### src/rtl/stream_mux_pkg.sv
// Shared constants and helpers for the stream_mux_rr family.
package stream_mux_pkg;

    localparam int unsigned MODE_FIXED = 0;
    localparam int unsigned MODE_RR    = 1;

    // Channel-index width: max(1, clog2(n)).
    function automatic int unsigned chan_w(input int unsigned n);
        return (n <= 1) ? 32'd1 : 32'($clog2(n));
    endfunction

endpackage

### src/rtl/rr_grant.sv
// Combinational wrapping priority search: first set request at or above ptr,
// wrapping from N-1 back to 0.
module rr_grant #(
    parameter int unsigned N  = 4,
    parameter int unsigned CW = 2
) (
    input  logic [N-1:0]  req,
    input  logic [CW-1:0] ptr,
    output logic [CW-1:0] grant,
    output logic          grant_valid
);

    logic [N-1:0] req_sh;

    // Walk N positions starting at ptr; the first hit wins.
    always_comb begin
        int unsigned idx;
        idx         = 0;
        req_sh      = '0;
        grant       = '0;
        grant_valid = 1'b0;
        for (int unsigned i = 0; i < N; i++) begin
            idx = 32'(ptr) + i;
            if (idx >= N) begin
                idx = idx - N;
            end
            req_sh = req >> idx;
            if (!grant_valid && req_sh[0]) begin
                grant_valid = 1'b1;
                grant       = CW'(idx);
            end
        end
    end

endmodule

### src/rtl/stream_mux_rr.sv
// N-channel valid/ready stream mux with one registered output stage;
// fixed (sel) or round-robin selection chosen at elaboration.
module stream_mux_rr
    import stream_mux_pkg::*;
#(
    parameter int unsigned W    = 16,
    parameter int unsigned N    = 4,
    parameter int unsigned MODE = MODE_RR,
    localparam int unsigned CW  = chan_w(N)
) (
    input  logic            clk,
    input  logic            rst_n,
    input  logic [N-1:0]    in_valid,
    output logic [N-1:0]    in_ready,
    input  logic [N*W-1:0]  in_data,
    input  logic [CW-1:0]   sel,
    output logic            out_valid,
    input  logic            out_ready,
    output logic [W-1:0]    out_data,
    output logic [CW-1:0]   out_chan
);

    logic            out_valid_q, out_valid_d;
    logic [W-1:0]    out_data_q,  out_data_d;
    logic [CW-1:0]   out_chan_q,  out_chan_d;
    logic [CW-1:0]   ptr_q,       ptr_d;

    logic [N-1:0]    req_c;
    logic [CW-1:0]   start_c;
    logic [CW-1:0]   grant_c;
    logic            grant_valid_c;
    logic            load_c;
    logic            xfer_c;

    // Arbiter inputs: round-robin searches all requests from ptr; fixed mode
    // masks down to the selected channel so both modes share one search path.
    always_comb begin
        req_c   = in_valid;
        start_c = ptr_q;
        if (MODE == MODE_FIXED) begin
            req_c   = '0;
            start_c = '0;
            if (32'(sel) < N) begin
                start_c = sel;
                req_c   = in_valid & (N'(1) << sel);
            end
        end
    end

    rr_grant #(
        .N  (N),
        .CW (CW)
    ) u_grant (
        .req         (req_c),
        .ptr         (start_c),
        .grant       (grant_c),
        .grant_valid (grant_valid_c)
    );

    // Handshake decode; in_ready is forced low while reset is asserted.
    always_comb begin
        load_c   = !out_valid_q || out_ready;
        xfer_c   = rst_n && load_c && grant_valid_c;
        in_ready = xfer_c ? (N'(1) << grant_c) : '0;
    end

    // Next state of the output register and round-robin pointer.
    always_comb begin
        out_valid_d = out_valid_q;
        out_data_d  = out_data_q;
        out_chan_d  = out_chan_q;
        ptr_d       = ptr_q;
        if (load_c) begin
            out_valid_d = xfer_c;
        end
        if (xfer_c) begin
            out_data_d = in_data[32'(grant_c)*W +: W];
            out_chan_d = grant_c;
            if (MODE == MODE_RR) begin
                ptr_d = (32'(grant_c) == N - 1) ? '0 : CW'(32'(grant_c) + 1);
            end
        end
    end

    // State registers; reset drops any pending beat immediately.
    always_ff @(posedge clk or negedge rst_n) begin
        if (!rst_n) begin
            out_valid_q <= 1'b0;
            out_data_q  <= '0;
            out_chan_q  <= '0;
            ptr_q       <= '0;
        end else begin
            out_valid_q <= out_valid_d;
            out_data_q  <= out_data_d;
            out_chan_q  <= out_chan_d;
            ptr_q       <= ptr_d;
        end
    end

    assign out_valid = out_valid_q;
    assign out_data  = out_data_q;
    assign out_chan  = out_chan_q;

endmodule

### config.mk
export PLATFORM = asap7
export DESIGN_NAME = stream_mux_rr
export DESIGN_NICKNAME = d
export VERILOG_FILES = /design/src/rtl/stream_mux_pkg.sv /design/src/rtl/rr_grant.sv /design/src/rtl/stream_mux_rr.sv
export SDC_FILE = /design/constraint.sdc
export NUM_CORES = 1
export LEC_CHECK = 0
export ABC_AREA = 1
export BUFFER_PORTS_ARGS = -buffer_cell BUFx2_ASAP7_75t_R
export CORE_UTILIZATION = 52
export CORNER = BC
export DETAILED_ROUTE_END_ITERATION = 6
export GPL_ROUTABILITY_DRIVEN = 0
export PLACE_DENSITY = 0.87
export SLEW_MARGIN = 20
export SYNTH_ARGS = -nofsm -noshare
export SYNTH_HDL_FRONTEND = slang
export SYNTH_SLANG_ARGS = --single-unit
### constraint.sdc
# times in ps, capacitances in fF
create_clock -name clk -period 270 [get_ports clk]
set_input_delay 13.5 -clock clk [delete_from_list [all_inputs] [get_ports clk]]
set_output_delay 13.5 -clock clk [all_outputs]
set_load 2 [all_outputs]
### Word-level counts from Yosys, hierarchy flattened

Cells that the tools add are included.

| storage, ports and cells | value |
|---|---|
| bits in registers | 21 |
| input port bits | 73 |
| output and inout bits | 23 |
| word-level logic and storage cells | 47 |

| cells by class | value |
|---|---|
| add/sub/neg operators | 8 |
| order comparisons | 4 |
| equality and inequality tests | 1 |
| shift-type cells | 6 |
| mux-type cells | 14 |
| reductions and logical operators | 10 |

Operator list:

| cell | number |
|---|---|
| two-way mux 32 bit | 4 |
| right shift 4 x 32 -> 1 bit | 4 |
| >= comparator 32 x 3 -> 1 bit, second input constant | 3 |
| subtractor 32 x 3 -> 32 bit, second input constant | 3 |
| variable part select 64 x 7 -> 16 bit | 1 |
| two-way mux 2 bit | 5 |
| adder 2 x 2 -> 3 bit, second input constant | 2 |
| logical AND 1 bit | 5 |
| logical NOT 1 bit | 4 |
| two-way mux 1 bit | 4 |
| two-way mux 4 bit | 1 |
| << shifter 1 x 2 -> 4 bit, first input constant | 1 |
| subtractor 2 x 3 -> 4 bit, second input constant | 1 |
| adder 2 x 1 -> 3 bit, second input constant | 1 |
| >= comparator 2 x 3 -> 1 bit, second input constant | 1 |
| adder 2 x 1 -> 2 bit, second input constant | 1 |
| equality test 2 bit, second input constant | 1 |
| logical OR 1 bit | 1 |

### Logic depth before layout (Yosys ltp)

Gate-level depths: netlist of the first run.

| logic depth | value |
|---|---|
| depth in word-level cells | 15 |
| gate-level depth with buffers | 13 |
| mapped depth without buffers | 12 |

### Modules after synthesis

From an unflattened synthesis of the first run, not the netlist that was laid out.

| second synthesis, totals | value |
|---|---|
| cell total of the unflattened synthesis | 274 |
| area, all modules | 31.959 sq um |

Modules (own cells, without submodules):

| module | times used | cells each | area each (sq um) | sequential area each (sq um) |
|---|---|---|---|---|
| stream_mux_rr | 1 | 223 | 26.448 | 7.961 |
| rr_grant | 1 | 51 | 5.511 | 0.000 |

### Worst setup path before layout of the first run

OpenSTA, ideal clock, no wires.

| path | value |
|---|---|
| path kind | flip-flop to flip-flop |
| start | reg ptr_q[0] |
| end | reg out_data_q[0] (netlist: out_data[0]) |
| library setup time | 14.9 ps |
| arrival | 240.0 ps |
| data required time | 255.1 ps |
| setup slack | 15.1 ps |
| cell stages (with the launch flop) | 14 |
| buffers on the path | 1 |
| period minus slack after synthesis | 254.9 ps |
| cell sequence | DFFASRHQNx1 -> INVx2 -> NOR2x1 -> NOR2x1 -> NAND2x1 -> NAND2x2 -> NOR2x2 -> NAND3x2 -> NAND2x2 -> INVx3 -> AND2x4 -> BUFx12f -> AOI21x1 -> NAND2x2 |

| on the way | value |
|---|---|
| cells in the longest elaborated chain, start to end | 14 |
| elaborated cells between the ends (all ways) | 35 |
| those cells by class | add/sub: 7; order compare: 4; shift: 5; mux: 12; reduce/logical: 7 |

RTL lines:

| element | RTL line | RTL |
|---|---|---|
| start, declared | stream_mux_rr.sv:26 | `logic [CW-1:0] ptr_q, ptr_d;` |
| start signal, assigned | stream_mux_rr.sv:96 | `ptr_q <= ptr_d;` |
| parallel branches: the longest is 14 deep, another holds subtractor 32 x 3 -> 32 bit | -- |  |
| end signal, assigned | stream_mux_rr.sv:94 | `out_data_q <= out_data_d;` |
| end, declared | stream_mux_rr.sv:24 | `logic [W-1:0] out_data_q, out_data_d;` |

Several ways; the timed one is not identified.
A chain may end at the register's enable or synchronous reset.

### Final worst setup path of the first run

| path | value |
|---|---|
| start | reg ptr_q[0] |
| end | out in_ready[1] |

| on the way | value |
|---|---|
| cells in the longest elaborated chain, start to end | 15 |
| elaborated cells between the ends (all ways) | 36 |
| those cells by class | add/sub: 7; order compare: 4; shift: 5; mux: 13; reduce/logical: 7 |

RTL lines:

| element | RTL line | RTL |
|---|---|---|
| parallel branches: the longest is 14 deep, another holds subtractor 32 x 3 -> 32 bit | -- |  |
| two-way mux 4 bit * | stream_mux_rr.sv:64 | `in_ready = xfer_c ? (N'(1) << grant_c) : '0;` |
| end, declared | stream_mux_rr.sv:14 | `output logic [N-1:0] in_ready,` |

Every way passes the cells marked *.

==> results of run 1 <==
final timing paths:
| check | endpoint | startpoint |
|---|---|---|
| max in group asynchronous | out_chan[0] | rst_n |
| max reg2reg | out_data[4] | ptr_q[0] |
| min reg2reg | out_valid | out_valid |
| max | in_ready[1] | ptr_q[0] |
| min | out_data[3] | in_data[51] |
| min in group asynchronous | out_data[9] | rst_n |
flip-flops by register name, summed over array words and instances, names as in the netlist:
name       cells
out_valid      1
out_chan       2
out_data      16
ptr_q          2
worst max-delay path: cells and delay by family (launching register included):
kind                   cells  cell delay [ps]
buffers and inverters      5               73
AND/OR/NAND/NOR            5               57
flip-flops                 1               55
AO/OA/AOI/OAI              3               46
cell usage after synthesis, drive strengths merged:
library cell / instances / share of area (%)
OAI21: 20 / 6.8
NAND2: 58 / 17
AO21: 2 / 0.51
DFFASRHQN: 21 / 23
AND2: 19 / 5.0
INV: 65 / 8.4
OA21: 3 / 0.89
NAND3: 18 / 8.8
AND3: 2 / 0.51
XOR2: 1 / 0.47
NOR2: 36 / 9.8
NOR3: 1 / 0.47
AOI21: 32 / 11
OR2: 9 / 2.3
TIEHI: 1 / 0.13
BUF: 13 / 4.3
XNOR2: 1 / 0.47
cell type report:
type	instances	area share, %
Tap cell	58	3.345
Clock buffer	4	0.8939
Tie cell	21	1.817
Timing Repair Buffer	150	27.83
Multi-Input combinational cell	202	44.55
Sequential cell	21	15.74
Inverter	65	5.825
layer usage:
| layer | share of wire [%] | up-vias | wire length, µm | track usage (%) |
|---|---|---|---|---|
| M7 | 0 | - | 0 | 0 |
| M6 | 0 | 0 | 0 | 0 |
| M5 | 6.9 | 0 | 63 | 4.480 |
| M4 | 12 | 59 | 107 | 3.487 |
| M3 | 52 | 217 | 476 | 20.34 |
| M2 | 29 | 1602 | 271 | 19.60 |
| M1 | - | 1204 | - | - |
through the flow:
step	setup WS, ps	hold slack (ps)	cell area (µm²)
2_1_floorplan	15.09	-3.404	35.33
3_3_place_gp	2.246	22.49	44.06
3_5_place_dp	-1.741	22.94	44.06
4_1_cts	-10.69	1.039	47.68
5_1_grt	-24.06	0.9534	50.56
6_report	-15.30	0.6579	50.56
kinds of logic after synthesis:
logic type	synth area share, %
other	0.1270
AO/OA/AOI/OAI	19.00
AND/OR/NAND/NOR	44.10
flip-flops	23.11
XOR/XNOR	0.9310
buffers and inverters	12.74
what timing repair did:
item / 4_1_cts / 5_1_grt
cloned: 1 / 2
gates resized for setup: 22 / 29
pin swaps: 12 / 44
setup buffers: 23 / 14
endpoints found under the setup margin: 9 / 21
hold buffers: 4 / 0
endpoints found under the hold margin: 22 / 0
placed cells by master (no fill, tap or decap), drive strengths merged, types with 18 or more instances in the layout:
| cell | n |
|---|---|
| NAND2 | 58 |
| BUF | 154 |
| NAND3 | 18 |
| NOR2 | 36 |
| DFFASRHQN | 21 |
| TIEHI | 21 |
| AOI21 | 32 |
| INV | 65 |
| OAI21 | 20 |
| AND2 | 19 |
==> impl_metrics.toml, run 1 <==
[run_status]
status = "complete, but fails checks"
violations = "negative setup slack"

[timing]
worstMarginPinSlew_ps = 73.89
tns_ps = -107.4
fmax_mhz = 3505
post-route-min-period_ps = 285.3
slew_viol_final = 0
slew_headroom_pct = 76.91
skew_ps = 3.491
hold_viol = 0
grt_setup_unrepaired = "yes"
setup_viol = 15
setup_ws_ps = -15.30
fin_crit_sh_pct = 105.7

[clock_network]
root_buffer = "BUFx2"
cts_tree = "done"
clock_sinks = 21
clkSlewWorstSetupHoldPaths_ps = 30
clkLatencyLatePin_ps = 36
clk_path_buf_depth = 2
numCtsBuffers = 3
h-tree-depth = 1

[finish]
diodes = 0
drive_gt1_share_pct = 47.73
fill_cells = 262
fin_cells = 521
regArea_um2 = 7.961
layout.nets = 537
area_delta_synth_final_pct = 46.76
multi_input_comb_area_um2 = 22.53
utilization_pct = 79.72

[route]
final_antenna_net_count = 0
drt-total-wl_um = 919
via_per_inst = 5.916
drt_iter0_drc = 25
drt-wirelength-per-cell_um = 1.764
drt-pass1-iter-count = 3
drc = 0
via_count = 3082

[yosys]
netlist_area_um2 = 34.45
ys_warn_count = 1
syn_avg_cell_area_um2 = 0.1141
synthDistinctLibCells = 27
seq_area_frac_synth_pct = 23.11
ys_ff_latch = 21
postSynthCellCount = 302

[global_route]
grt_pass1_wl_um = 1284
overflow = 0
first_global_vias = 3002
track_usage_pct = 9.847
grt_max_degree = 25

[setup_path]
crit_path_frequent_cell = "NAND2x2"
cp-start-kind = "flop"
critPathKind = "reg -> out"
path_max_fanout = 5
critPathCaptureType = "primary output"
slowest_delay_ps = 55
required_ps = 257
crit_chain = "BUFx3 -> NAND2x2 -> INVx1 -> OAI21x1 -> NAND2x2 -> AOI21x1 -> NOR2x1 -> AOI21x1 -> BUFx6f -> NOR2x2 -> NAND2x2 -> INVx1 -> BUFx3"
reg2reg_setup_slack_ps = -6
reg2regPathDepth = 15
crit_slowest_cell = "DFFASRHQNx1"
crit_arrival_ps = 272

[placed_design]
portBuffers = 93
dp_cells = 476
hpwl_um = 605.5

[die]
ioPinCount = 96
initial_utilization_pct = 54.32
core_um2 = 63.42
die_area_um2 = 102.8
die_x_um = 10.14
fp-row-count = 29
die_h_um = 10.14

[min_path]
worst_hold_path_type = "in -> reg"
hold_depth = 4

[flow_run]
cap_violations = 0
Power of run 1 is left out: the tool's default activity adds up to more than one toggle a clock period on the data nets, which glitch-free logic cannot reach.
==> run 2: changes to the inputs <==
Settings changed: SETUP_SLACK_MARGIN from default to 50.0, SKIP_LAST_GASP from default to 1.
==> impl_metrics.toml, run 2 (synthesis gave the netlist of run 1 again) <==
[run_status]
status = "complete, but fails checks"
violations = "negative setup slack"

[setup_path]
cp-start-kind = "flop"
reg2reg_setup_slack_ps = -17
r2r-start = "ptr_q[0]"
reg2reg_to = "out_data[15]"
critPathKind = "reg -> out"
path_max_fanout = 6
critPathCaptureType = "primary output"
required_ps = 257
reg2regPathDepth = 16
crit_arrival_ps = 282

[placed_design]
portBuffers = 93
dpl_worst_slack_ps = -2.360
hpwl_um = 606.9

[route]
drt_iter0_drc = 35
drt-pass1-iter-count = 4
drc = 0
drt-wirelength-per-cell_um = 1.820
via_per_inst = 5.853
final_antenna_net_count = 0
via_count = 3061
drt-total-wl_um = 952

[flow_run]
cap_violations = 0

[clock_network]
clk_path_buf_depth = 2
clkSlewWorstSetupHoldPaths_ps = 28
cts_tree = "done"
h-tree-depth = 1
clkLatencyLatePin_ps = 35
root_buffer = "BUFx2"
numCtsBuffers = 3
clock_sinks = 21

[global_route]
grt_max_degree = 22
track_usage_pct = 10.88
grt_pass1_wl_um = 1407
first_global_vias = 3151
overflow = 0

[timing]
post-route-min-period_ps = 295.4
grt_setup_unrepaired = "yes"
setup_viol = 20
slew_viol_final = 0
worstMarginPinSlew_ps = 72.48
slew_headroom_pct = 77.35
setup_ws_ps = -25.43
tns_ps = -306.0
fin_crit_sh_pct = 109.4
fmax_mhz = 3385
skew_ps = 2.822
hold_viol = 0

[die]
fp-row-count = 29
ioPinCount = 96
die_area_um2 = 102.8
die_x_um = 10.14
die_h_um = 10.14
core_um2 = 63.42
initial_utilization_pct = 54.32

[finish]
final_cell_mix = "BUFx2, INVx1, BUFx3"
diodes = 0
layout_commonest_cell = "BUFx2"
layout.nets = 539
largest_reg_flops = 16
area_delta_synth_final_pct = 51.97
drive_gt1_share_pct = 50.97
fill_cells = 234

[min_path]
worst_hold_path_type = "in -> reg"
hold_depth = 5
min-delay-start = "in_data[38]"
min_to = "out_data[6]"
## run 2: changes by cell type in the layout (fill, tap and decap cells not counted)
cell and delta:
NAND2x1 -7, NAND2x2 +7, NOR2x1 -7, NOR2x2 +7
BUFx12f +5, AND2x2 -2, BUFx3 -2, AND2x4 +1
AND2x6 +1, BUFx12 -1, BUFx2 +1, BUFx6f -1
## run 2: repair_timing
| item | CTS | global route |
|---|---|---|
| setup endpoints to repair | 24 | 25 |
| pin swaps | 23 | 40 |
| cloned | 2 | 0 |
| gates resized for setup | 44 | 26 |
| hold endpoints to repair | 22 | 0 |
| setup buffers | 26 | 11 |
| hold buffers | 4 | 0 |
## run 2: routing by layer
metal,routed length (µm),global-route usage [%]
M2,258,19.01
M3,526,25.57
M4,105,3.933
M5,61,3.677
M6,0,0
M7,0,0
## run 2: final cells by class
cell class	instances	area, µm²	share of cell area [%]
repair buffers	152	15.06	28.77
flip-flops and latches	21	7.961	15.20
clock buffers	4	0.2916	0.5569
well taps	58	1.691	3.230
multi-input cells	202	23.49	44.86
inverters	65	2.945	5.625
tie cells	21	0.9185	1.754
## run 2: through the flow
| stage | std cells | instance area, µm² | hold WS [ps] | util, % |
|---|---|---|---|---|
| floorplan | 322 | 35.46 | -3.404 | - |
| global placement | 476 | 44.13 | 22.19 | 69.59 |
| detailed placement | 476 | 44.13 | 22.24 | 69.59 |
| CTS | 512 | 49.94 | 1.836 | 78.74 |
| global route | 523 | 52.36 | 3.433 | 82.55 |
| finish | 523 | 52.36 | 1.264 | 82.55 |
## run 2: how the worst max path moves through the flow
stage	start	endpoint
3_3_place_gp	ptr_q[0]	out_data[7]
6_report	ptr_q[0]	in_ready[3]
4_1_cts	ptr_q[0]	in_ready[2]
2_1_floorplan	ptr_q[0]	out_data[0]
3_5_place_dp	ptr_q[0]	out_data[12]
5_1_grt	ptr_q[0]	in_ready[3]
## run 2: worst max-delay path, cell delays in order, from the launching register on
cell	delay, ps
DFFASRHQNx1	59
INVx2	16
BUFx6f	18
NAND2x2	10
AOI21x1	12
NOR2x2	21
INVx2	8
AOI21x1	13
BUFx3	16
NAND2x1	8
OAI21x1	14
BUFx6f	16
AND3x1	18
BUFx3	14
Power of run 2 is left out for the same reason.
==> run 3: changes to the inputs <==
Settings changed: SETUP_SLACK_MARGIN 50.0 to 2.0.
==> impl_metrics.toml, run 3 (synthesis gave the netlist of run 1 again) <==
[clock_network]
numCtsBuffers = 3
clock_sinks = 21
cts_tree = "done"
clk_path_buf_depth = 2
root_buffer = "BUFx2"
h-tree-depth = 1
clkLatencyLatePin_ps = 35
clkSlewWorstSetupHoldPaths_ps = 29

[setup_path]
reg2reg_setup_slack_ps = -7
required_ps = 257
critPathKind = "reg -> out"
cp-start-kind = "flop"
crit_arrival_ps = 270
critPathCaptureType = "primary output"
path_max_fanout = 4

[route]
drt-total-wl_um = 843
drt-wirelength-per-cell_um = 1.634
drt-pass1-iter-count = 3
final_antenna_net_count = 0
wl_m4_um = 99
routed-wl-m3_um = 417
via_count = 2976
via_per_inst = 5.767
drt_iter0_drc = 47
drc = 0
drt-m2-wl_um = 263

[global_route]
track_usage_pct = 9.989
grt_max_degree = 25
overflow = 0
grt_pass1_wl_um = 1307
first_global_vias = 3022

[placed_design]
portBuffers = 93
hpwl_um = 605.5

[timing]
hold_viol = 0
setup_viol = 12
fin_crit_sh_pct = 104.8
fmax_mhz = 3533
slew_viol_final = 0
holdWs_ps = 0.8875
worstMarginPinSlew_ps = 75.45
slew_headroom_pct = 76.42
grt_setup_unrepaired = "yes"
skew_ps = 2.968
post-route-min-period_ps = 283.0
setup_ws_ps = -13.03

[die]
initial_utilization_pct = 54.32
die_h_um = 10.14
fp-row-count = 29
die_area_um2 = 102.8
die_x_um = 10.14
ioPinCount = 96
core_um2 = 63.42

[finish]
multi_input_comb_area_um2 = 22.47
largest_reg_flops = 16
layout.nets = 532
fill_cells = 300
regArea_um2 = 7.961
layout_commonest_cell = "BUFx2"
drive_gt1_share_pct = 46.72
diodes = 0
area_delta_synth_final_pct = 43.76
final_cell_mix = "BUFx2, INVx1, NAND2x1"

[min_path]
worst_hold_path_type = "in -> reg"

[run_status]
violations = "negative setup slack"
status = "complete, but fails checks"

[flow_run]
cap_violations = 0
run 3: final cells by class:
cell class              count  area share [%]
tie cells                  21           1.855
repair buffers            145           26.41
clock buffers               4          0.9126
well taps                  58           3.415
multi-input cells         202           45.36
inverters                  65           5.976
flip-flops and latches     21           16.07
run 3: path summary, 6_finish.rpt:
kind | end | from | cells after the start
min reg2reg | out_valid | out_valid | 1
min in group asynchronous | out_data[13] | rst_n | 3
min | out_data[3] | in_data[51] | 4
max in group asynchronous | ptr_q[0] | rst_n | 3
max reg2reg | out_data[9] | ptr_q[0] | 14
max | in_ready[2] | ptr_q[0] | 12
run 3: layer usage:
metal | global-route usage (%) | share of wire [%]
M7 | 0 | 0
M2 | 19.93 | 31
M4 | 3.447 | 12
M6 | 0 | 0
M5 | 4.396 | 7.5
M3 | 20.77 | 49
run 3: timing repair:
action | in CTS | in global routing
setup buffers | 23 | 12
endpoints found under the setup margin | 9 | 22
hold endpoints to repair | 22 | 0
gates resized for setup | 17 | 26
pin swaps | 12 | 42
cloned | 1 | 0
hold buffers | 4 | 0
run 3: worst max-delay path: stages, from the launching register on:
cell,delay [ps]
DFFASRHQNx1,55
BUFx3,20
XOR2x2,27
OAI21x1,14
NAND2x2,16
BUFx3,16
NOR3x1,8
AOI21x1,14
NAND2x2,13
AND2x4,19
NAND2x2,10
INVx2,5
BUFx3,13
run 3: per-stage QoR:
stage | TNS (ps) | util [%] | cell area (µm²) | worst slack, ps | std cells
6_report | -95.68 | 78.09 | 49.53 | -13.03 | 516
5_1_grt | -224.4 | 78.09 | 49.53 | -22.13 | 516
4_1_cts | -71.12 | 74.97 | 47.55 | -10.69 | 507
3_5_place_dp | -3.438 | 69.47 | 44.06 | -1.741 | 476
3_3_place_gp | 0 | 69.47 | 44.06 | 2.246 | 476
2_1_floorplan | 0 | - | 35.33 | 15.09 | 322
Power of run 3 is left out for the same reason.
